--- config.mk ---
export PLATFORM = ihp-sg13g2
export DESIGN_NAME = nrst_sequencer
export DESIGN_NICKNAME = d
export VERILOG_FILES = /design/src/rtl/nrst_seq_pkg.sv /design/src/rtl/nrst_seq_lock_sync.sv /design/src/rtl/nrst_sequencer.sv
export SDC_FILE = /design/constraint.sdc
export NUM_CORES = 1
export LEC_CHECK = 0
export BUFFER_PORTS_ARGS = -buffer_cell sg13g2_buf_2
export CORE_AREA = 20 20 83 86
export CTS_BUF_LIST = sg13g2_buf_2
export DETAILED_ROUTE_END_ITERATION = 6
export DIE_AREA = 0 0 103 106
export GPL_TIMING_DRIVEN = 0
export SLEW_MARGIN = 40
export SYNTH_ARGS = -nofsm -noshare
export SYNTH_HDL_FRONTEND = slang
export SYNTH_SLANG_ARGS = --single-unit
--- constraint.sdc ---
create_clock -name CLK_I -period 1.6 [get_ports CLK_I]
set_input_delay 0.16 -clock CLK_I [delete_from_list [all_inputs] [get_ports CLK_I]]
set_output_delay 0.16 -clock CLK_I [all_outputs]
set_load 0.05 [all_outputs]
--- src/rtl/nrst_seq_pkg.sv ---
// Shared types and width helpers for the sequenced reset release block.
package nrst_seq_pkg;

    typedef enum logic [1:0] {
        WAIT_LOCK = 2'd0,
        SEQ       = 2'd1,
        DONE      = 2'd2
    } state_e;

    function automatic int cnt_width(input int delay);
        return $clog2(delay + 1);
    endfunction

    function automatic int idx_width(input int outs);
        return $clog2(outs + 1);
    endfunction

    function automatic int wdt_width(input int limit);
        return $clog2(limit + 1);
    endfunction

endpackage

--- src/rtl/nrst_seq_lock_sync.sv ---
// Multi-flop bit synchronizer for the asynchronous lock indication.
module lock_sync #(
    parameter int STAGES = 2
) (
    input  logic CLK_I,
    input  logic NRST_I,
    input  logic D_I,
    output logic Q_O
);

    logic [STAGES-1:0] sync_q;
    logic [STAGES-1:0] sync_d;

    always_comb begin
        sync_d = {sync_q[STAGES-2:0], D_I};
    end

    always_ff @(posedge CLK_I or negedge NRST_I) begin
        if (!NRST_I) begin
            sync_q <= '0;
        end else begin
            sync_q <= sync_d;
        end
    end

    assign Q_O = sync_q[STAGES-1];

endmodule

--- src/rtl/nrst_sequencer.sv ---
// Releases block resets one by one after clock lock; lock loss restarts.
// Optional lock watchdog with sticky ERR_O when NRST_SEQ_WDT_EN is defined.
module nrst_sequencer
    import nrst_seq_pkg::*;
#(
    parameter int NUM_OUTS       = 4,
    parameter int DELAY_CYCLES   = 16,
    parameter int LOCK_STAGES    = 2,
    parameter int TIMEOUT_CYCLES = 1024
) (
    input  logic                CLK_I,
    input  logic                NRST_I,
    input  logic                LOCK_I,
    output logic [NUM_OUTS-1:0] NRST_O,
    output logic                DONE_O
`ifdef NRST_SEQ_WDT_EN
    ,
    output logic                ERR_O
`endif
);

    localparam int CW = cnt_width(DELAY_CYCLES);
    localparam int IW = idx_width(NUM_OUTS);

    state_e              state_q, state_d;
    logic [CW-1:0]       cnt_q, cnt_d;
    logic [IW-1:0]       idx_q, idx_d;
    logic [NUM_OUTS-1:0] nrst_q, nrst_d;
    logic                done_q, done_d;
    logic                lock_s;

    lock_sync #(
        .STAGES(LOCK_STAGES)
    ) u_lock_sync (
        .CLK_I (CLK_I),
        .NRST_I(NRST_I),
        .D_I   (LOCK_I),
        .Q_O   (lock_s)
    );

    always_comb begin
        state_d = state_q;
        cnt_d   = cnt_q;
        idx_d   = idx_q;
        nrst_d  = nrst_q;
        done_d  = done_q;
        case (state_q)
            WAIT_LOCK: begin
                cnt_d = '0;
                idx_d = '0;
                if (lock_s) begin
                    state_d = SEQ;
                end
            end
            SEQ: begin
                // Lock loss wins over a release due on the same edge.
                if (!lock_s) begin
                    state_d = WAIT_LOCK;
                    cnt_d   = '0;
                    idx_d   = '0;
                    nrst_d  = '0;
                    done_d  = 1'b0;
                end else if (cnt_q == CW'(DELAY_CYCLES - 1)) begin
                    cnt_d = '0;
                    idx_d = idx_q + IW'(1);
                    for (int i = 0; i < NUM_OUTS; i++) begin
                        if (idx_q == IW'(i)) begin
                            nrst_d[i] = 1'b1;
                        end
                    end
                    if (idx_q == IW'(NUM_OUTS - 1)) begin
                        state_d = DONE;
                        done_d  = 1'b1;
                    end
                end else begin
                    cnt_d = cnt_q + CW'(1);
                end
            end
            DONE: begin
                if (!lock_s) begin
                    state_d = WAIT_LOCK;
                    cnt_d   = '0;
                    idx_d   = '0;
                    nrst_d  = '0;
                    done_d  = 1'b0;
                end
            end
            default: begin
                state_d = WAIT_LOCK;
                cnt_d   = '0;
                idx_d   = '0;
                nrst_d  = '0;
                done_d  = 1'b0;
            end
        endcase
    end

    always_ff @(posedge CLK_I or negedge NRST_I) begin
        if (!NRST_I) begin
            state_q <= WAIT_LOCK;
            cnt_q   <= '0;
            idx_q   <= '0;
            nrst_q  <= '0;
            done_q  <= 1'b0;
        end else begin
            state_q <= state_d;
            cnt_q   <= cnt_d;
            idx_q   <= idx_d;
            nrst_q  <= nrst_d;
            done_q  <= done_d;
        end
    end

    assign NRST_O = nrst_q;
    assign DONE_O = done_q;

`ifdef NRST_SEQ_WDT_EN
    localparam int WW = wdt_width(TIMEOUT_CYCLES);

    logic [WW-1:0] wdt_q, wdt_d;
    logic          err_q, err_d;

    // Counter saturates at the limit; the error flag is sticky.
    always_comb begin
        wdt_d = '0;
        err_d = err_q;
        if (state_q == WAIT_LOCK) begin
            if (wdt_q == WW'(TIMEOUT_CYCLES - 1)) begin
                err_d = 1'b1;
            end
            if (!lock_s && wdt_q != WW'(TIMEOUT_CYCLES - 1)) begin
                wdt_d = wdt_q + WW'(1);
            end else if (!lock_s) begin
                wdt_d = wdt_q;
            end
        end
    end

    always_ff @(posedge CLK_I or negedge NRST_I) begin
        if (!NRST_I) begin
            wdt_q <= '0;
            err_q <= 1'b0;
        end else begin
            wdt_q <= wdt_d;
            err_q <= err_d;
        end
    end

    assign ERR_O = err_q;
`endif

endmodule
# Word level (Yosys, flattened, before mapping)
# Index checks and enable logic that the tools add are counted.
# word_totals
inputBits	3
out_inout_bits	5
ff_bits	17
wordCells	59
# op_classes
mux	26
bitwise	1
n_eq_ne	13
add_sub_neg	2
n_reduce_logical	8
# ops
operator	n
AND reduction 4 bit	5
two-way mux 5 bit	3
!= test 3 bit (second input constant)	5
two-way mux 4 bit	3
case mux 4 bit (3 select lines)	1
two-way mux 2 bit	5
case mux 5 bit (2 select lines)	1
two-way mux 3 bit	3
two-way mux 1 bit	7
equality test 3 x 2 -> 1 bit (second input constant)	2
case mux 2 bit (3 select lines)	1
case mux 3 bit (2 select lines)	1
adder 5 x 1 -> 5 bit (second input constant)	1
equality test 5 x 4 -> 1 bit (second input constant)	1
adder 3 x 1 -> 3 bit (second input constant)	1
equality test 3 x 1 -> 1 bit (second input constant)	1
logical NOT 3 bit	1
case mux 1 bit (3 select lines)	1
equality test 2 x 1 -> 1 bit (second input constant)	1
equality test 2 bit (second input constant)	1
logical NOT 2 bit	1
!= test 2 x 1 -> 1 bit (second input constant)	1
!= test 2 bit (second input constant)	1
AND reduction 2 bit	1
inverter 1 bit	1

# Longest topological paths before layout
# Gate-level depths: netlist (run 1).
# logic_depth
depth_word	5
ltp_mapped	4
mapped_depth_nobuf	4

# Cells and area by module
# Synthesis (run 1) repeated with hierarchy kept, for this count alone.
# hier_totals
hier_cells	81
area_unflattened_um2	1398.8
# modules_own_cells
mod	seq_area_each_um2	area_per_inst_um2	cells_per_inst	instances
nrst_sequencer	685.8	1300.8	79	1
lock_sync	98.0	98.0	2	1

# Worst setup path after synthesis (run 1)
# OpenSTA, ideal clock, no wires.
# synth_path
kind	reg-to-reg
startpoint	reg cnt_q[0]
endpoint	reg nrst_q[0] (netlist: NRST_O[0])
arrival_ps	860
setup_slack_ps	611
setup_time_ps	130
n_path_buf	0
stages_incl_launch_ff	5
synth_period_minus_slack_ps	989
required_ps	1470
cell_sequence	dfrbpq_1 > nand4_1 > nor4_2 > nand3_1 > o21ai_1
# synth_between
elab_chain_len	3
# synth_rtl
element	line_no	source
from (decl)	nrst_sequencer.sv:26	logic [CW-1:0] cnt_q, cnt_d;
from (signal assigned)	nrst_sequencer.sv:107	cnt_q <= cnt_d;
equality test 5 x 4 -> 1 bit	nrst_sequencer.sv:63	end else if (cnt_q == CW'(DELAY_CYCLES - 1)) begin
!= test 3 bit (no source line)	-	
AND reduction 4 bit (no source line)	-	
to (signal assigned)	nrst_sequencer.sv:109	nrst_q <= nrst_d;
to (decl)	nrst_sequencer.sv:28	logic [NUM_OUTS-1:0] nrst_q, nrst_d;
# No other way between the ends.
# A chain may end at the register's enable or synchronous reset.

# Worst setup path in the final report (run 1)
# layout_path
startpoint	reg cnt_q[0]
endpoint	reg nrst_q[2] (netlist: NRST_O[2])
# The elaborated chain is that of the path after synthesis.

==> flow_summary.yaml, run 1 <==
critical_path:
  crit_type: "reg2reg"
  arrival_ns: 1.24
  cp.required_ns: 1.65
  startpoint: "cnt_q[0]"
  cp_max_fo: 7
  end_kind: "flop"
  ff2ff_setup_slack_ns: 0.42
  rr_startpoint: "cnt_q[0]"
  ff2ff_path_depth: 4
  cp-start-kind: "flop"
  r2r_end: "NRST_O[2]"
placement:
  gp_congestion: 0.486
  dpl_cell_area_sq_um: 1450
  hpwl_um: 1490
  numPortBuffers: 7
global_routing:
  grt_max_degree: 9
  grt_pass1_vias: 574
  grt_usage_pct: 3.00
  antenna_found_initial: 0
  grt-ovfl-total: 0
  grt_pass1_wl_um: 3380
pwr:
  pwr-share-clk_pct: 20.7
  switching_share_pct: 14.5
  vdd_drop_max_mv: 3.73
  internal_power_mw: 0.610
  p_leak_nw: 147
  combPwrFrac_pct: 2.7
  finalPower_mw: 0.714
  power.density_nw_per_um2: 478
  switchingPower_mw: 0.104
  pwr-share-seq_pct: 76.5
finish:
  insertedDiodeCount: 0
  fin_nets: 98
  area_growth_pct: 9.00
  final_area_sq_um: 1500
  drive_gt1_share_pct: 14.0
floorplanning:
  die_h_um: 106
  core_sq_um: 3770
  start_util_pct: 36.3
  fp-row-count: 16
  nWellTaps: 0
  fp.dieArea_sq_um: 10900
  num_io_pins: 8
  die_w_um: 103
route:
  ant_nets: 0
  routed.top_layer: "Metal4"
  num_vias: 620
  metal4_length_um: 52
  drtPass1Iterations: 4
  wl_metal2_um: 1000
  drt_iter0_markers: 39
  wl_metal3_um: 1020
  drcViolationCount: 0
  wl_per_cell_um: 22.3
  totalWireLength_um: 2080
  avgViaCountPerCell: 6.67
timing:
  post-route-period-util_pct: 74.0
  setup_viol: 0
  timing.fmax_ghz: 0.845
  skew_ns: 0.00712
  rsz0062_at_grt: "false"
  slew_viol_final: 0
  worstMarginPinSlew_ns: 0.303
  hold_viol: 0
  drv_fanout: 0
  final.setup.tns_ns: 0
  slew-limit-headroom_pct: 87.9
  period_needed_ns: 1.18
synth:
  synth_top_area_cell: "dfrbpq_1"
  yosys-top-cells-count: "16 x dfrbpq_1, 8 x nand4_1, 7 x inv_1"
  synth_flop_cell: "dfrbpq_1"
  yosysUniqueCellTypes: 19
  syn_nets: 82
  yosysSeqAreaShare_pct: 57.1
  yosysWarningCount: 1
  synth_top_cell_area_share_pct: 57.1
  syn-cell-area_sq_um: 1370
  netlist_top_cells_area: "dfrbpq_1 57%, nand4_1 6.3%, nand3_1 4.0%"
  avgSynthCellArea_sq_um: 17.4
  synth.most_common_cell: "dfrbpq_1"
  ys_ff_latch: 16
  syn-instance-count: 79
cts:
  hold_buffers: 0
  clock_latency_ns: 0.18
  cts.clk_slew.worst_paths_ns: 0.05
  cts_setup_buffers: 0
  cts_made_buffers: 5
  root_buffer: "buf_2"
  clkSinkCount: 16
  clockBufferDepth: 2
  cts-resized-gates: 0
  cts_tree: "done"
  h-tree-depth: 2
outcome:
  status: "finished clean"
hold_path:
  hp-class: "in2reg"
  min-delay-start: "LOCK_I"
  whs_path_depth: 1
  hold_end: "u_lock_sync.sync_q[0]"
job:
  maxCapViolations: 0
power groups by stage:
stage	Clock, mW	Combinational (mW)	Sequential (mW)
5_1_grt	0.171	0.0222	0.546
3_3_place_gp	0	0.0184	0.554
6_report	0.148	0.0196	0.547
4_1_cts	0.152	0.0200	0.547
3_5_place_dp	0	0.0200	0.554
2_1_floorplan	0	0.0103	0.553
routing by layer:
layer,track usage (%),vias to the layer above
Metal1,-,324
Metal2,6.90,281
Metal3,5.30,15
Metal4,0,0
Metal5,0,-
layout by cell type (no fill, tap or decap), types with 2 or more instances in the layout:
cell      synthesis  final
nor2b_1           2      2
nor2_1            5      5
inv_1             7      7
o21ai_1           6      6
dfrbpq_1         16     16
a22oi_1           3      3
nand2b_1          3      3
nor3_1            4      4
nand4_1           8      8
xnor2_1           2      2
nand3_1           6      6
a21oi_1           5      5
nand2_1           6      6
buf_2             0     12
buf_1             1      3
through the flow:
step	hold WS, ns	worst slack [ns]	instances	util (%)
final	0.0647	0.416	93	39.6
after global routing	0.0353	0.327	93	39.6
after CTS	0.0549	0.414	93	39.6
after detailed placement	0.184	0.432	88	38.4
after global placement	0.184	0.453	86	38.0
after floorplan	0.184	0.611	79	-
registers in the layout, indices dropped and copies added (netlist names):
| signal | count |
|---|---|
| idx_q | 3 |
| NRST_O | 4 |
| state_q | 2 |
| u_lock_sync.sync_q | 2 |
| cnt_q | 5 |
critical path, stage by stage, from the launching register on:
cell      delay, ns
dfrbpq_1       0.25
nand4_1        0.32
nor4_2         0.23
nand3_1        0.16
o21ai_1        0.10
final cells by class:
cell class              count  area (sq um)
plain buffers               1          7.26
clock buffers               5          45.4
fillers                   236          2280
inverters                   7          38.1
multi-input cells          55           543
flip-flops and latches     16           784
repair buffers              9          78.0
worst max path at each step:
stage	end	slack (ns)	depth (start not counted)
global placement	idx_q[2]	0.45	4
detailed placement	NRST_O[2]	0.43	4
CTS	NRST_O[2]	0.41	4
floorplan	NRST_O[0]	0.61	4
global route	NRST_O[3]	0.33	4
finish	NRST_O[2]	0.42	4
cell families (layout without fill, tap and decap cells):
family	count (synthesis)	in the layout	synth area share [%]
flops	16	16	57.1
xor+xnor	3	3	3.17
buf+inv	8	22	3.31
compound gates	14	14	9.65
mux	1	1	1.32
simple gates	37	37	25.4
Power figures use the tool's default switching activity.
==> run 2, diff against run 1 <==
Clock period 1.6 ns to 1.15 ns, I/O delays scaled along.
==> flow_summary.yaml, run 2 (synthesis results as in run 1) <==
timing:
  slew_viol_final: 0
  rsz0062_at_grt: "false"
  drv_fanout: 0
  timing.fmax_ghz: 0.974
  slew-limit-headroom_pct: 88.6
  setup_viol: 0
  skew_ns: 0.00718
  worstMarginPinSlew_ns: 0.285
  hold_viol: 0
  hold_slack_ns: 0.196
  post-route-period-util_pct: 89.3
  period_needed_ns: 1.03
floorplanning:
  num_io_pins: 8
  die_h_um: 106
  start_util_pct: 36.3
  fp.dieArea_sq_um: 10900
  core_sq_um: 3770
  fp-row-count: 16
  die_w_um: 103
  nWellTaps: 0
route:
  num_vias: 626
  drt_iter0_markers: 53
  totalWireLength_um: 2130
  ant_nets: 0
  drcViolationCount: 0
  wl_per_cell_um: 22.2
  avgViaCountPerCell: 6.52
  drtPass1Iterations: 4
placement:
  gp_congestion: 0.486
  dpl_cell_area_sq_um: 1450
  hpwl_um: 1490
  numPortBuffers: 7
finish:
  fin_nets: 101
  multi_input_area_sq_um: 543
  drive_gt1_share_pct: 15.6
  final_area_sq_um: 1530
  mostFrequentLayoutCell: "dfrbpq_1"
  insertedDiodeCount: 0
  seq_area_sq_um: 784
  regMostFlops: "cnt_q"
  area_growth_pct: 11.9
  largest_reg_flops: 5
  layout_common_cells: "16 x dfrbpq_1, 13 x buf_2, 8 x nand4_1"
  fill_cells: 234
global_routing:
  antenna_found_initial: 0
  grt_usage_pct: 3.05
  grt_max_degree: 9
  grt_pass1_wl_um: 3460
  grt_pass1_vias: 585
  grt-ovfl-total: 0
critical_path:
  rr_startpoint: "cnt_q[1]"
  crit_type: "reg2reg"
  end_kind: "flop"
  cp-start-kind: "flop"
  cp.required_ns: 1.21
  arrival_ns: 1.08
  cp_max_fo: 6
  startpoint: "cnt_q[1]"
pwr:
  switching_share_pct: 14.6
  vdd_drop_max_mv: 5.19
  pwr-share-seq_pct: 76.3
  p_leak_nw: 145
  internal_power_mw: 0.851
  pwr-share-clk_pct: 20.7
  combPwrFrac_pct: 2.9
  power.density_nw_per_um2: 649
  switchingPower_mw: 0.145
cts:
  clkSinkCount: 16
  clockBufferDepth: 2
  cts_made_buffers: 5
  h-tree-depth: 2
  cts.clk_slew.worst_paths_ns: 0.05
  clock_latency_ns: 0.19
  root_buffer: "buf_2"
  cts_tree: "done"
  cts-resized-gates: 0
hold_path:
  hp-class: "reg2reg"
  min-delay-start: "u_lock_sync.sync_q[0]"
outcome:
  status: "finished clean"
job:
  maxCapViolations: 0
## run 2: cell type report
cell class / count / share of cell area [%]
timing repair buffer: 12 / 7.68
buffer: 1 / 0.473
sequential: 16 / 51.1
inverter: 7 / 2.48
clock buffer: 5 / 2.96
multi-input combinational: 55 / 35.3
## run 2: routing by layer
layer	up-vias	global-route usage, %	routed length [um]
Metal5	-	0	0
Metal4	0	0	48
Metal3	13	5.37	1040
Metal2	282	7.08	1040
Metal1	331	-	-
## run 2: through the flow
stage,std cells,power [mW],utilization (%),setup WS (ns),TNS (ns)
3_3_place_gp,86,0.796,38.0,0.00253,0
2_1_floorplan,79,0.784,-,0.161,0
5_1_grt,96,1.03,40.7,0.0358,0
6_report,96,0.996,40.7,0.123,0
4_1_cts,95,1.00,40.2,0.125,0
3_5_place_dp,88,0.799,38.4,-0.0175,-0.0618
## run 2: critical path, cell delays in order (launching register included)
cell      delay (ns)
dfrbpq_1        0.25
nand4_1         0.13
buf_2           0.11
nor4_2          0.16
nand3_1         0.15
o21ai_1         0.10
## run 2: final timing paths
| path | to | depth (start not counted) | slack, ns |
|---|---|---|---|
| worst max-delay path | NRST_O[2] | 5 | 0.12 |
| worst min-delay path | u_lock_sync.sync_q[1] | 0 | 0.20 |
| worst max register to register | NRST_O[2] | 5 | 0.12 |
| worst min register to register | u_lock_sync.sync_q[1] | 0 | 0.20 |
| max in group asynchronous | cnt_q[0] | 2 | 0.78 |
| min in group asynchronous | state_q[1] | 2 | 0.34 |
## run 2: repair_timing
item                       4_1_cts  5_1_grt
hold endpoints to repair         0        1
setup buffers                    2        0
hold buffers                     0        1
setup endpoints to repair        4        0
## run 2: power groups by stage
stage	Clock (mW)	Combinational [mW]	Sequential, mW
2_1_floorplan	0	0.0143	0.770
3_3_place_gp	0	0.0256	0.771
3_5_place_dp	0	0.0279	0.771
4_1_cts	0.212	0.0279	0.760
5_1_grt	0.238	0.0331	0.759
6_report	0.207	0.0293	0.760
